## src/rtl/fuji_iie_aux_pkg.sv

```systemverilog
// fuji_iie_aux_pkg: shared types and widths for the aux-slot 80-column card
package fuji_iie_aux_pkg;
  localparam int AUX_ADDR_WIDTH = 16;
  localparam int AUX_RA_WIDTH = 8;
  typedef enum logic [2:0] {IDLE, ROW, RD, RD_WAIT, RD_HOLD, WR, HOLD} aux_state_t;
  typedef enum logic [1:0] {VIDEO, CPU_RD, CPU_WR, NONE} aux_acc_t;
  function automatic aux_acc_t classify(input logic phi_0, input logic en80_n, input logic rw80_n);
    return !phi_0 ? VIDEO : en80_n ? NONE : rw80_n ? CPU_RD : CPU_WR;
  endfunction
endpackage

```

## src/rtl/aux_strobe_edge.sv

```systemverilog
// aux_strobe_edge: registered strobe history with rise/fall detection
module aux_strobe_edge (
  input  logic clk,
  input  logic rst,
  input  logic d,
  output logic rise,
  output logic fall
);
  logic q;
  always_ff @(posedge clk) q <= rst ? 1'b1 : d;
  assign rise = d & ~q;
  assign fall = ~d & q;
endmodule

```

## src/rtl/aux_ext80_card.sv

```systemverilog
// aux_ext80_card: Apple IIe extended 80-column card responder on the aux slot
module aux_ext80_card
  import fuji_iie_aux_pkg::*;
#(
  parameter int RAM_LATENCY = 1,
  parameter int COUNT_WIDTH = 16
) (
  input  logic                      clk_14M,
  input  logic                      reset,
  input  logic                      aux_pras_n,
  input  logic                      aux_pcas_n,
  input  logic [AUX_RA_WIDTH-1:0]   aux_ra,
  input  logic                      aux_clk_phi_0,
  input  logic                      aux_en80_n,
  input  logic                      aux_rw80_n,
  input  logic [7:0]                aux_md_in,
  output logic [7:0]                aux_md_out,
  output logic                      aux_md_oe,
  output logic [7:0]                aux_vid,
  output logic                      ram_en,
  output logic                      ram_we,
  output logic [AUX_ADDR_WIDTH-1:0] ram_addr,
  output logic [7:0]                ram_wdata,
  input  logic [7:0]                ram_rdata,
  output logic [COUNT_WIDTH-1:0]    ras_only_count
);
  logic pras_rise, pras_fall, pcas_rise, pcas_fall;
  logic wait_cnt, wait_done, we_q, cas_hit, data_hit;
  logic [AUX_RA_WIDTH-1:0] row;
  aux_state_t state, state_d;
  aux_acc_t acc, cls;
  aux_strobe_edge u_ras (.clk(clk_14M), .rst(reset), .d(aux_pras_n), .rise(pras_rise), .fall(pras_fall));
  aux_strobe_edge u_cas (.clk(clk_14M), .rst(reset), .d(aux_pcas_n), .rise(pcas_rise), .fall(pcas_fall));
  assign cls = classify(aux_clk_phi_0, aux_en80_n, aux_rw80_n);
  assign wait_done = wait_cnt == 1'(RAM_LATENCY - 1);
  assign cas_hit = state == ROW && !pras_rise && pcas_fall;
  assign data_hit = state == RD_WAIT && !pras_rise && wait_done;
  assign ram_we = we_q & ~reset;
  always_ff @(posedge clk_14M) state <= reset ? IDLE : state_d;
  always_comb begin
    state_d = state;
    case (state)
      IDLE:    state_d = pras_fall ? ROW : IDLE;
      ROW:     state_d = pras_rise ? IDLE : !pcas_fall ? ROW : cls == CPU_WR ? WR : cls == NONE ? HOLD : RD;
      RD:      state_d = pras_rise ? IDLE : RD_WAIT;
      RD_WAIT: state_d = pras_rise ? IDLE : wait_done ? RD_HOLD : RD_WAIT;
      RD_HOLD: state_d = pras_rise ? IDLE : pcas_rise ? HOLD : RD_HOLD;
      WR:      state_d = pras_rise ? IDLE : HOLD;
      HOLD:    state_d = pras_rise ? IDLE : HOLD;
      default: state_d = IDLE;
    endcase
  end
  always_ff @(posedge clk_14M) begin
    if (reset) begin
      aux_md_out <= '0;
      aux_md_oe <= 1'b0;
      aux_vid <= '0;
      ram_en <= 1'b0;
      we_q <= 1'b0;
      ram_addr <= '0;
      ram_wdata <= '0;
      ras_only_count <= '0;
      row <= '0;
      acc <= NONE;
      wait_cnt <= 1'b0;
    end else begin
      ram_en <= cas_hit && cls != NONE;
      we_q <= cas_hit && cls == CPU_WR;
      wait_cnt <= state == RD_WAIT ? wait_cnt + 1'b1 : 1'b0;
      if (state == IDLE && pras_fall) row <= aux_ra;
      if (state == ROW && pras_rise) ras_only_count <= ras_only_count + 1'b1;
      if (cas_hit) begin
        acc <= cls;
        ram_addr <= {row, aux_ra};
        ram_wdata <= cls == CPU_WR ? aux_md_in : ram_wdata;
      end
      if (data_hit && acc == VIDEO) aux_vid <= ram_rdata;
      if (data_hit && acc == CPU_RD) aux_md_out <= ram_rdata;
      aux_md_oe <= (data_hit && acc == CPU_RD) || (aux_md_oe && !pras_rise && !(state == RD_HOLD && pcas_rise));
    end
  end
endmodule

```

## config.mk

```make
export PLATFORM = asap7
export DESIGN_NAME = aux_ext80_card
export DESIGN_NICKNAME = d
export VERILOG_FILES = /design/src/rtl/fuji_iie_aux_pkg.sv /design/src/rtl/aux_strobe_edge.sv /design/src/rtl/aux_ext80_card.sv
export SDC_FILE = /design/constraint.sdc
export NUM_CORES = 1
export LEC_CHECK = 0
export BUFFER_PORTS_ARGS = -buffer_cell BUFx2_ASAP7_75t_R
export CAP_MARGIN = 20
export CORE_MARGIN = 1
export CORE_UTILIZATION = 58
export CORNER = BC
export CTS_CLUSTER_SIZE = 40
export DETAILED_ROUTE_END_ITERATION = 8
export GPL_TIMING_DRIVEN = 0
export PLACE_DENSITY = 0.95
export SLEW_MARGIN = 20
export SYNTH_ARGS = -nofsm -noshare
export SYNTH_HDL_FRONTEND = slang
export SYNTH_SLANG_ARGS = --single-unit
```

## constraint.sdc

```tcl
# times in ps, capacitances in fF
create_clock -name clk_14M -period 383 [get_ports clk_14M]
set_input_delay 19.15 -clock clk_14M [delete_from_list [all_inputs] [get_ports clk_14M]]
set_output_delay 19.15 -clock clk_14M [all_outputs]
set_load 2 [all_outputs]
```

# Yosys cells after proc, flatten, opt, wreduce, memory -nomap -nowiden
# Cells that the tools add are included.
dict set report totals {
  in_bits 31
  output_inout_bits 59
  wordCells 74
  ff_bits 75
}
dict set report classes {
  mux 15
  n_bitwise 12
  n_eq_ne 10
  n_reduce_logical 21
  addsub 2
}
# operator count
set op_table {}
lappend op_table {{$mux 3} 8}
lappend op_table {{$pmux 3 s6} 1}
lappend op_table {{$add 16x1->16 const B} 1}
lappend op_table {{$logic_and 1x1->1} 13}
lappend op_table {{$mux 2} 5}
lappend op_table {{$eq 3x3->1 const B} 3}
lappend op_table {{$not 1->1} 7}
lappend op_table {{$eq 3x2->1 const B} 2}
lappend op_table {{$and 1x1->1} 5}
lappend op_table {{$eq 2x2->1 const B} 2}
lappend op_table {{$reduce_or 2->1} 2}
lappend op_table {{$eq 3x1->1 const B} 1}
lappend op_table {{$logic_not 3->1} 1}
lappend op_table {{$eq 2x1->1 const B} 1}
lappend op_table {{$logic_not 1->1} 2}
lappend op_table {{$logic_not 2->1} 1}
lappend op_table {{$ne 2x2->1 const B} 1}
lappend op_table {{$reduce_and 2->1} 1}
lappend op_table {{$add 1x1->1 const B} 1}
lappend op_table {{$logic_or 1x1->1} 1}
lappend op_table {{$mux 1} 1}

# Logic depth before layout (Yosys ltp)
# Gate-level depths: netlist (run 1).
dict set report logic_depth {
  ltp_word 9
  depth_mapped 9
  mapped_depth_nobuf 5
}

# Cells and area by module
# A second synthesis (run 1) with hierarchy kept.
dict set report unflattened {
  hier_cells 378
  area_unflattened_um2 48.785
}
# module area_each_um2 instances cells_per_inst seq_area_each_um2
set by_module_without_submodules {}
lappend by_module_without_submodules {aux_ext80_card 47.502 1 370 21.287}
lappend by_module_without_submodules {aux_strobe_edge 0.642 2 4 0.292}

# Worst setup path before layout (run 1)
# OpenSTA, ideal clock, no wires.
dict set report synth_timing {
  kind {register to register}
  from {register state[1]}
  to {register ram_wdata[6]}
  n_path_buf 4
  setup_ps 15.2
  arrival_time_ps 193.1
  stages_incl_launch_ff 10
  required_time_ps 367.8
  period_less_slack_ps 208.3
  path_slack_ps 174.7
  path_cell_list {DFFHQNx1 BUFx6f NAND2x2 OR4x1 BUFx6f OR4x1 BUFx6f BUFx12f NAND2x1 OA211x2}
}
dict set report synth_between {
  elab_chain_len 4
}
# element line
set synth_lines {}
lappend synth_lines {{start: declaration} aux_ext80_card.sv:30} ;# aux_state_t state, state_d;
lappend synth_lines {{start signal: assignment} aux_ext80_card.sv:39} ;# always_ff @(posedge clk_14M) state <= reset ? IDLE : state_d;
lappend synth_lines {{$eq 3x1->1} aux_ext80_card.sv:36} ;# assign cas_hit = state == ROW && !pras_rise && pcas_fall;
lappend synth_lines {{$logic_and 1x1->1 (2 in a row)} aux_ext80_card.sv:36}
lappend synth_lines {{$reduce_and 2->1 (no line)} n/a}
lappend synth_lines {{end signal: assignment} aux_ext80_card.sv:75} ;# ram_wdata <= cls == CPU_WR ? aux_md_in : ram_wdata;
lappend synth_lines {{end: declaration} aux_ext80_card.sv:23} ;# output logic [7:0] ram_wdata,
# Every way passes these cells.
# A chain may end at the register's enable or synchronous reset.

# Worst setup path in the final report (run 1)
# Same ends and word-level chain as after synthesis.

==> results of run 1 <==
report_power, final:
group	internal, uW	total (uW)	leakage (uW)	switching [uW]
sequential	306	312	0.0122	5.37
combinational	38.3	71.4	0.0286	33.0
clock	78.3	197	0.00127	119
cell usage after synthesis (all sizes together), types with 2 or more instances:
| master | n | area [um2] |
|---|---|---|
| OR3 | 10 | 0.919 |
| DFFHQN | 75 | 21.9 |
| OA211 | 52 | 6.07 |
| INV | 68 | 2.97 |
| AO21 | 21 | 1.84 |
| OR5 | 3 | 0.350 |
| OR4 | 10 | 1.05 |
| OAI21 | 5 | 0.583 |
| OR2 | 15 | 1.55 |
| AND4 | 2 | 0.204 |
| BUF | 24 | 2.32 |
| NOR2 | 6 | 0.525 |
| AND2 | 10 | 0.875 |
| XNOR2 | 6 | 0.962 |
| NAND2 | 34 | 3.03 |
| OA21 | 2 | 0.204 |
| AOI21 | 2 | 0.233 |
| AND3 | 12 | 1.05 |
cell type report:
| class | count | share of cell area |
|---|---|---|
| clock buffers | 10 | 0.0180 |
| flip-flops and latches | 75 | 0.360 |
| inverters | 68 | 0.0490 |
| clock inverters | 6 | 0.00913 |
| well taps | 66 | 0.0317 |
| plain buffers | 24 | 0.0382 |
| repair buffers | 139 | 0.167 |
| multi-input cells | 193 | 0.327 |
critical path: stages, from the launching register on:
cell      delay [ps]
DFFHQNx1          43
BUFx6f            17
NAND2x2           10
OR4x1             30
BUFx6f            16
OR4x1             29
BUFx6f            18
BUFx12f           16
NAND2x1            7
OA211x2           20
placed cells by master (no fill, tap or decap), types with 3 or more instances in the layout:
master / instances
NAND2x1: 33
AND2x2: 10
AND3x1: 12
OA211x2: 52
AO21x1: 21
OR5x1: 3
XNOR2x2: 6
OR4x1: 8
INVx1: 68
BUFx6f: 5
OR2x2: 7
DFFHQNx1: 75
INVx3: 3
OAI21x1: 5
OR2x4: 8
OR3x1: 9
NOR2x1: 6
BUFx2: 165
state kept, by name, indices dropped and copies added (netlist names):
| name | count |
|---|---|
| ram_addr | 16 |
| ras_only_count | 16 |
| aux_md_out | 8 |
| aux_vid | 8 |
| ram_wdata | 8 |
| row | 8 |
| state | 3 |
| acc | 2 |
| aux_md_oe | 1 |
| ram_en | 1 |
| u_cas.q | 1 |
| u_ras.q | 1 |
| wait_cnt | 1 |
| we_q | 1 |
per-layer routing:
| layer | up-vias | routed length (um) | track usage | share of wire |
|---|---|---|---|---|
| M7 | - | 0 | 0 | 0 |
| M6 | 0 | 0 | 0 | 0 |
| M5 | 0 | 57 | 0.0477 | 0.058 |
| M4 | 71 | 83 | 0.0284 | 0.085 |
| M3 | 245 | 497 | 0.210 | 0.51 |
| M2 | 1902 | 341 | 0.206 | 0.35 |
| M1 | 1487 | - | - | - |
how the worst max path moves through the flow:
| stage | from | endpoint | depth (start not counted) | slack [ps] |
|---|---|---|---|---|
| floorplan | state[1] | ram_wdata[6] | 9 | 175 |
| global placement | state[1] | ram_wdata[6] | 9 | 166 |
| detailed placement | state[1] | ram_wdata[6] | 9 | 166 |
| CTS | state[1] | ram_wdata[6] | 9 | 166 |
| global route | u_ras.q | ram_wdata[6] | 8 | 156 |
| finish | state[1] | ram_wdata[6] | 9 | 161 |
per-stage QoR:
step / setup slack, ps / utilization / cell area [um2]
after floorplan: 175 / - / 47.0
after global placement: 166 / 0.693 / 55.3
after detailed placement: 166 / 0.693 / 55.3
after CTS: 166 / 0.754 / 60.2
after global routing: 156 / 0.760 / 60.7
final: 161 / 0.760 / 60.7
cell families (layout without fill, tap and decap cells):
group / after synthesis / after routing
compound gates: 83 / 83
xor+xnor: 6 / 6
simple gates: 104 / 104
flops: 75 / 75
buf+inv: 92 / 247
what timing repair did:
action,CTS,global route
hold buffers,44,7
resized for setup,0,0
setup buffers,0,0
endpoints found under the setup margin,0,0
endpoints found under the hold margin,40,11
==> results_dict.tcl, run 1 <==
set metrics [dict create \
    via_per_inst 6.38 \
    fp.dieArea_um2 121 \
    synth_seq_cells 75 \
    status "finished clean" \
    cp-end-kind "flop" \
    r2r_end "ram_wdata[6]" \
    min-delay-start "ram_rdata[5]" \
    final-setup-viol-count 0 \
    period_share 0.580 \
    synthCells 360 \
    worst_pin_slew_ps 56.3 \
    start_kind "flop" \
    die_w_um 11.0 \
    skew_ps 4.08 \
    total_leakage_power_uw 0.0421 \
    dominantRegCellSynth "DFFHQNx1" \
    drt_wl_total_um 980 \
    antennaDiodeCount 0 \
    r2r_slack_ps 161 \
    crit_path_max_fanout 10 \
    grt_setup_unrepaired "false" \
    dp.cells 514 \
    power.total_uw 580 \
    cts.sinks 75 \
    rows 33 \
    avgSynthCellArea_um2 0.131 \
    yosysSeqAreaShare 0.465 \
    grt_pass1_vias 3536 \
    netlist-cell-type-count 28 \
    synth_comb_area_leader "simple AND/OR/NAND/NOR gates" \
    grt_pass1_wl_mm 1.59 \
    synth-compound-area-share 0.192 \
    max-cap-violations 0 \
    arrival_ps 262 \
    grt_overflow_total 0 \
    io_pins 90 \
    fin_tns_setup_ps 0 \
    track_usage 0.101 \
    r2r_start "state[1]" \
    hpwl_um 680 \
    clk_latency_ps 48 \
    hold_violations 0 \
    maxSlewViolCount 0 \
    cts-root-buf "BUFx2" \
    power_density_mw_per_mm2 9560 \
    synth-xor-area-share 0.0205 \
    yosys.area_share.simple 0.209 \
    io_buffers 88 \
    postRouteAntennaNets 0 \
    core-area_um2 79.9 \
    yosys_warnings 1 \
    timing.hold.ws_ps 2.16 \
    via_count 3705 \
    wire_per_inst_um 1.69 \
    finalNetCount 541 \
    final_cell_count_no_fill 581 \
    clk_pin_slew_ps 30 \
    finalCriticalPeriod_ps 222 \
    first_pass_iters 4 \
    async_flop_share 0 \
    peakVddDrop_uv 2950 \
    layout-drive-gt1-share 0.520 \
    reg2regPathDepth 9 \
    grt_max_degree 15 \
    cts.path.max_buffers 2 \
    cts_tree "built" \
    min_to "aux_vid[5]" \
    worstPathRequired_ps 423 \
    synth-adder-area-share 0 \
    initialDrtViolationCount 90 \
    place.gp.congestion 0.548 \
    ff_latch_area_um2 21.9 \
    syn_to_final_growth_pct 29.2 \
    fill_cells 380 \
    path_class "flop to flop" \
    slew-limit-headroom 0.824 \
    start_util 0.588 \
    hold_depth 3 \
    synth.net_count 391 \
    die_y_um 11.0 \
    numCtsBuffers 9 \
    max_clock_freq_mhz 4500 \
    hp-class "input port to flop" \
    drc 0 \
    multi_input_area_um2 19.8 \
    cts_max_level 3 \
    synthesis.area_um2 47.0 \
]
(Power assumes the default switching activity.)
==> run 2: changes to the inputs <==
--- a/config.mk
+++ b/config.mk
@@ -5,15 +5,16 @@
 export SDC_FILE = /design/constraint.sdc
 export NUM_CORES = 1
 export LEC_CHECK = 0
+export ABC_AREA = 1
 export BUFFER_PORTS_ARGS = -buffer_cell BUFx2_ASAP7_75t_R
 export CAP_MARGIN = 20
 export CORE_MARGIN = 1
-export CORE_UTILIZATION = 58
+export CORE_UTILIZATION = 50
 export CORNER = BC
 export CTS_CLUSTER_SIZE = 40
 export DETAILED_ROUTE_END_ITERATION = 8
 export GPL_TIMING_DRIVEN = 0
-export PLACE_DENSITY = 0.95
+export PLACE_DENSITY = 0.88
 export SLEW_MARGIN = 20
 export SYNTH_ARGS = -nofsm -noshare
 export SYNTH_HDL_FRONTEND = slang
==> constraint.sdc (replaced) <==
# times in ps, capacitances in fF
create_clock -name clk_14M -period 200 [get_ports clk_14M]
set_input_delay 10 -clock clk_14M [delete_from_list [all_inputs] [get_ports clk_14M]]
set_output_delay 10 -clock clk_14M [all_outputs]
set_load 2 [all_outputs]
==> results_dict.tcl, run 2 <==
set metrics [dict create \
    yosysTopAreaCell "DFFHQNx1" \
    track_usage 0.0897 \
    synth.net_count 453 \
    cp.buffers_inverters 4 \
    status "finished clean" \
    drc 0 \
    cts-root-buf "BUFx2" \
    synth_most_common_cell "INVx1" \
    period_share 0.957 \
    drt_wl_total_mm 1.09 \
    path_class "flop to flop" \
    final_cell_mix "194 x BUFx2, 90 x INVx1, 74 x DFFHQNx1, 45 x OAI21x1, 43 x NOR2x1" \
    skew_ps 4.07 \
    crit_path_max_fanout 10 \
    die_w_um 12.3 \
    cts_tree "built" \
    crit_end "ram_addr[7]" \
    cts_max_level 3 \
    reg2regPathDepth 9 \
    clk_pin_slew_ps 27 \
    crit_cells 9 \
    power_density_mw_per_mm2 16700 \
    numCtsBuffers 9 \
    maxSlewViolCount 0 \
    ff_latch_area_um2 21.9 \
    fill_cells 451 \
    initialDrtViolationCount 57 \
    via_count 4002 \
    cp-end-kind "flop" \
    dominantRegCellSynth "DFFHQNx1" \
    async_flop_share 0 \
    path_cells "BUFx6f > NAND2x2 > NOR2x2 > AND3x4 > INVx4 > BUFx4f > OAI21x1 > BUFx2 > AOI21x1" \
    grt_pass1_wl_mm 1.73 \
    final-setup-viol-count 0 \
    timing.hold.ws_ps 2.15 \
    antennaDiodeCount 0 \
    startpoint "state[1]" \
    rows 37 \
    wl_m2_um 382 \
    synth_common_cells "90 x INVx1, 75 x DFFHQNx1, 45 x OAI21x1, 43 x NOR2x1, 36 x AOI21x1" \
    multi_input_area_um2 25.1 \
    finalCriticalPeriod_ps 191 \
    finalNetCount 640 \
    cts.path.max_buffers 2 \
    start_util 0.518 \
    synthesis.area_um2 53.1 \
    max-cap-violations 0 \
    clk_latency_ps 47 \
    fin_tns_setup_ps 0 \
    synthCells 422 \
    mostFrequentLayoutCell "BUFx2" \
    grt_setup_unrepaired "false" \
    io_pins 90 \
    synth_seq_cells 75 \
    worstPathRequired_ps 238 \
    m4_length_um 95 \
    die_y_um 12.3 \
    wire_per_inst_um 1.59 \
    fp.dieArea_um2 151 \
    r2r_slack_ps 9 \
    worst_slack_ps 8.60 \
    largestRegisters "ram_addr x16, ras_only_count x16" \
    cts.sinks 75 \
    path_delay_family "buffers and inverters" \
    post-place-ws_ps 14.1 \
    hpwl_um 748 \
    slowest_stage "DFFHQNx1" \
    core-area_um2 102 \
    grt_overflow_total 0 \
    synthTopCellsByArea "DFFHQNx1 41%, OAI21x1 9.9%, AOI21x1 7.9%" \
    r2r_start "state[1]" \
    total_leakage_power_uw 0.0427 \
    layout-drive-gt1-share 0.471 \
    power.total_uw 1160 \
    via_per_inst 5.83 \
    synth_top_area_share 0.412 \
    worst_pin_slew_ps 58.5 \
    place.gp.congestion 0.540 \
    netlist-cell-type-count 30 \
    grt_pass1_vias 3994 \
    m3_length_um 551 \
    yosysSeqAreaShare 0.412 \
    first_pass_iters 4 \
    arrival_ps 230 \
    hp-class "input port to flop" \
    avgSynthCellArea_um2 0.126 \
    syn_to_final_growth_pct 31.2 \
    max_clock_freq_mhz 5220 \
    yosys_warnings 1 \
    r2r_end "ram_addr[7]" \
    io_buffers 88 \
    grt_max_degree 12 \
    hold_violations 0 \
    cpPeakStageDelay_ps 41 \
    start_kind "flop" \
    peakVddDrop_uv 5510 \
    slew-limit-headroom 0.817 \
    postRouteAntennaNets 0 \
]
## run 2: changes by cell type after synthesis, moves of 18 or more
cell	delta
AND2x2	+22
AO21x1	-18
AOI21x1	+34
INVx1	+22
NOR2x1	+37
OA211x2	-51
OA21x2	+19
OAI21x1	+40
## run 2: area by class of cell
type | instances | share of cell area
repair buffers | 176 | 0.184
plain buffers | 18 | 0.0289
clock buffers | 15 | 0.0222
multi-input cells | 237 | 0.360
flip-flops and latches | 75 | 0.314
well taps | 74 | 0.0310
inverters | 92 | 0.0593
## run 2: cells by family after synthesis
logic type,after synthesis,share of synthesized area
buf+inv,110,0.116
compound gates,107,0.229
flops,75,0.412
simple gates,130,0.244
## run 2: report_power, final
group / total [uW] / internal (uW) / leakage, uW / switching (uW)
Combinational: 197 / 95.6 / 0.0293 / 102
Clock: 362 / 169 / 0.00115 / 193
Sequential: 602 / 589 / 0.0122 / 12.6
Total: 1160 / 854 / 0.0427 / 308
## run 2: tightest hold or removal path, cell delays in order
cell     delay [ps]
BUFx2            10
BUFx2            13
BUFx2            14
OAI21x1           9
AOI21x1           6
## run 2: per-layer routing
metal,up-vias,part of all wire,global-route usage
M7,-,0,0
M6,0,0,0
M5,0,0.058,0.0407
M4,75,0.087,0.0386
M3,208,0.50,0.185
M2,2057,0.35,0.174
M1,1662,-,-
## run 2: stage by stage
stage                      util  cells  area, um2
after floorplan               -    422       53.1
after global placement    0.602    584       61.7
after detailed placement  0.602    584       61.7
after CTS                 0.671    675       68.7
after global routing      0.679    687       69.6
final                     0.679    687       69.6
## run 2: how the worst min path moves through the flow
stage / slack, ps / cells past startpoint / endpoint / start
3_5_place_dp: 27 / 3 / ram_wdata[5] / aux_md_in[5]
4_1_cts: 0.3 / 5 / aux_md_out[0] / ram_rdata[0]
3_3_place_gp: 27 / 3 / ram_wdata[4] / aux_md_in[4]
6_report: 2 / 5 / ram_addr[1] / aux_ra[1]
2_1_floorplan: 11 / 2 / u_ras.q / aux_pras_n
5_1_grt: 0.6 / 5 / ram_addr[1] / aux_ra[1]
## run 2: timing repair
item                                    CTS  global route
hold buffers                             76            12
gates resized for setup                   0             1
setup buffers                             0             0
endpoints found under the setup margin    0             1
endpoints found under the hold margin    49            15
==> run 3: changes to the inputs <==
--- a/config.mk
+++ b/config.mk
@@ -5,11 +5,10 @@
 export SDC_FILE = /design/constraint.sdc
 export NUM_CORES = 1
 export LEC_CHECK = 0
-export ABC_AREA = 1
 export BUFFER_PORTS_ARGS = -buffer_cell BUFx2_ASAP7_75t_R
 export CAP_MARGIN = 20
 export CORE_MARGIN = 1
-export CORE_UTILIZATION = 50
+export CORE_UTILIZATION = 49
 export CORNER = BC
 export CTS_CLUSTER_SIZE = 40
 export DETAILED_ROUTE_END_ITERATION = 8
==> results_dict.tcl, run 3 (synthesized netlist as in run 1, its figures left out) <==
set metrics [dict create \
    status "finished, violations left" \
    violations "setup timing" \
    start_util 0.512 \
    total_leakage_power_uw 0.0473 \
    grt_max_degree 16 \
    slowest_stage "DFFHQNx1" \
    via_per_inst 6.25 \
    core-area_um2 91.9 \
    reg2regPathDepth 7 \
    numCtsBuffers 9 \
    io_buffers 88 \
    first_pass_iters 4 \
    worstPathRequired_ps 240 \
    antennaDiodeCount 0 \
    syn_to_final_growth_pct 37.7 \
    path_delay_family "simple AND/OR/NAND/NOR gates" \
    grt_overflow_total 0 \
    mostFrequentLayoutCell "BUFx2" \
    post-place-ws_ps -12.8 \
    layout-drive-gt1-share 0.554 \
    finalNetCount 573 \
    largestRegisters "ram_addr x16, ras_only_count x16" \
    grt_pass1_wl_mm 1.63 \
    busiest_layer "M2" \
    die_w_um 11.8 \
    grtUsagem3 0.180 \
    min-delay-start "aux_md_in[2]" \
    period_share 1.01 \
    maxSlewViolCount 0 \
    m3_length_um 483 \
    worst_pin_slew_ps 55.2 \
    m4_length_um 110 \
    clk_pin_slew_ps 32 \
    fin_area_um2 64.7 \
    cts-root-buf "BUFx2" \
    cp_common_cell "BUFx6f" \
    place.gp.congestion 0.528 \
    dpl_cell_area_um2 55.5 \
    cts.path.max_buffers 2 \
    initialDrtViolationCount 58 \
    hold_violations 0 \
    drt_wl_total_mm 1.03 \
    use_m2 0.190 \
    io_pins 90 \
    hold_depth 4 \
    start_kind "flop" \
    crit_path_max_fanout 5 \
    arrival_ps 242 \
    r2r_end "ras_only_count[10]" \
    final_util 0.704 \
    power.total_uw 1200 \
    grt_pass1_vias 3737 \
    r2r_start "state[1]" \
    via_count 3855 \
    max_clock_freq_mhz 4950 \
    cpPeakStageDelay_ps 43 \
    max-cap-violations 0 \
    cp-end-kind "flop" \
    cts_max_level 3 \
    grtUsagem4 0.0294 \
    slew-limit-headroom 0.828 \
    die_y_um 11.8 \
    wire_per_inst_um 1.66 \
    fp.dieArea_um2 139 \
    peakVddDrop_uv 7700 \
    hp-class "input port to flop" \
    drc 0 \
    cts_tree "built" \
    cts.sinks 75 \
    power_density_mw_per_mm2 18600 \
    final_cell_mix "171 x BUFx2, 75 x DFFHQNx1, 68 x INVx1, 52 x OA211x2, 31 x NAND2x1" \
    r2r_slack_ps -2 \
    path_class "flop to flop" \
    wl_m2_um 372 \
    skew_ps 5.60 \
    final-setup-viol-count 1 \
    timing.hold.ws_ps 3.11 \
    cp.buffers_inverters 2 \
    path_cells "BUFx6f > NAND2x2 > OR4x2 > BUFx6f > OR5x1 > XNOR2x2 > AND2x2" \
    hpwl_um 691 \
    rows 35 \
    worst_slack_ps -2.09 \
    postRouteAntennaNets 0 \
    finalCriticalPeriod_ps 202 \
    track_usage 0.0891 \
    clk_latency_ps 49 \
    grt_setup_unrepaired "true" \
    min_to "ram_wdata[2]" \
]
run 3: cell count changes in the layout (fill, tap and decap cells not counted), sizes merged, moves of 13 or more:
cell   before  now
OR2         2   15
OAI21      45    5
INV        92   72
NOR2       51    6
OA211       1   52
OA21       21    2
AO21        3   21
AOI21      36    2
AND2       33   10
run 3: where the power goes:
part,internal [uW],switching (uW),total (uW)
Clock,218,238,456
Combinational,80.8,66.0,147
Sequential,587,10.1,597
run 3: final cells by class:
class,instances,area (um2)
flip-flops and latches,75,21.9
clock buffers,11,1.53
well taps,70,2.04
multi-input cells,193,20.0
clock inverters,5,0.758
fillers,424,27.2
plain buffers,23,2.43
repair buffers,172,13.1
inverters,68,2.97
run 3: metal layers:
metal  vias to the layer above  part of all wire
M6                           0                 0
M5                           0             0.057
M4                          63              0.11
M3                         259              0.47
M1                        1551                 -
M7                           -                 0
M2                        1982              0.36
run 3: tightest hold or removal path, cell delays in order:
cell	delay, ps
BUFx2	10
BUFx2	12
BUFx2	12
OA211x2	21
run 3: how the worst max path moves through the flow:
| stage | from | end | cells past startpoint | slack (ps) |
|---|---|---|---|---|
| floorplan | u_ras.q | ram_wdata[6] | 8 | -5 |
| global placement | u_ras.q | ram_wdata[6] | 8 | -14 |
| detailed placement | u_ras.q | ram_wdata[6] | 8 | -13 |
| CTS | u_ras.q | ras_only_count[10] | 6 | -3 |
| global route | state[1] | ras_only_count[10] | 7 | -5 |
| finish | state[1] | ras_only_count[10] | 7 | -2 |
run 3: per-stage QoR:
step | instances | setup TNS [ps]
2_1_floorplan | 360 | -8.92
3_3_place_gp | 518 | -148
3_5_place_dp | 518 | -161
4_1_cts | 613 | -4.77
5_1_grt | 617 | -39.7
6_report | 617 | -2.09
run 3: repair_timing:
| item | CTS | global route |
|---|---|---|
| endpoints found under the hold margin | 41 | 1 |
| gates cloned | 1 | 1 |
| setup buffers | 19 | 3 |
| setup endpoints to repair | 24 | 36 |
| gates resized for setup | 5 | 8 |
| hold buffers | 59 | 1 |
| pin swaps | 8 | 13 |
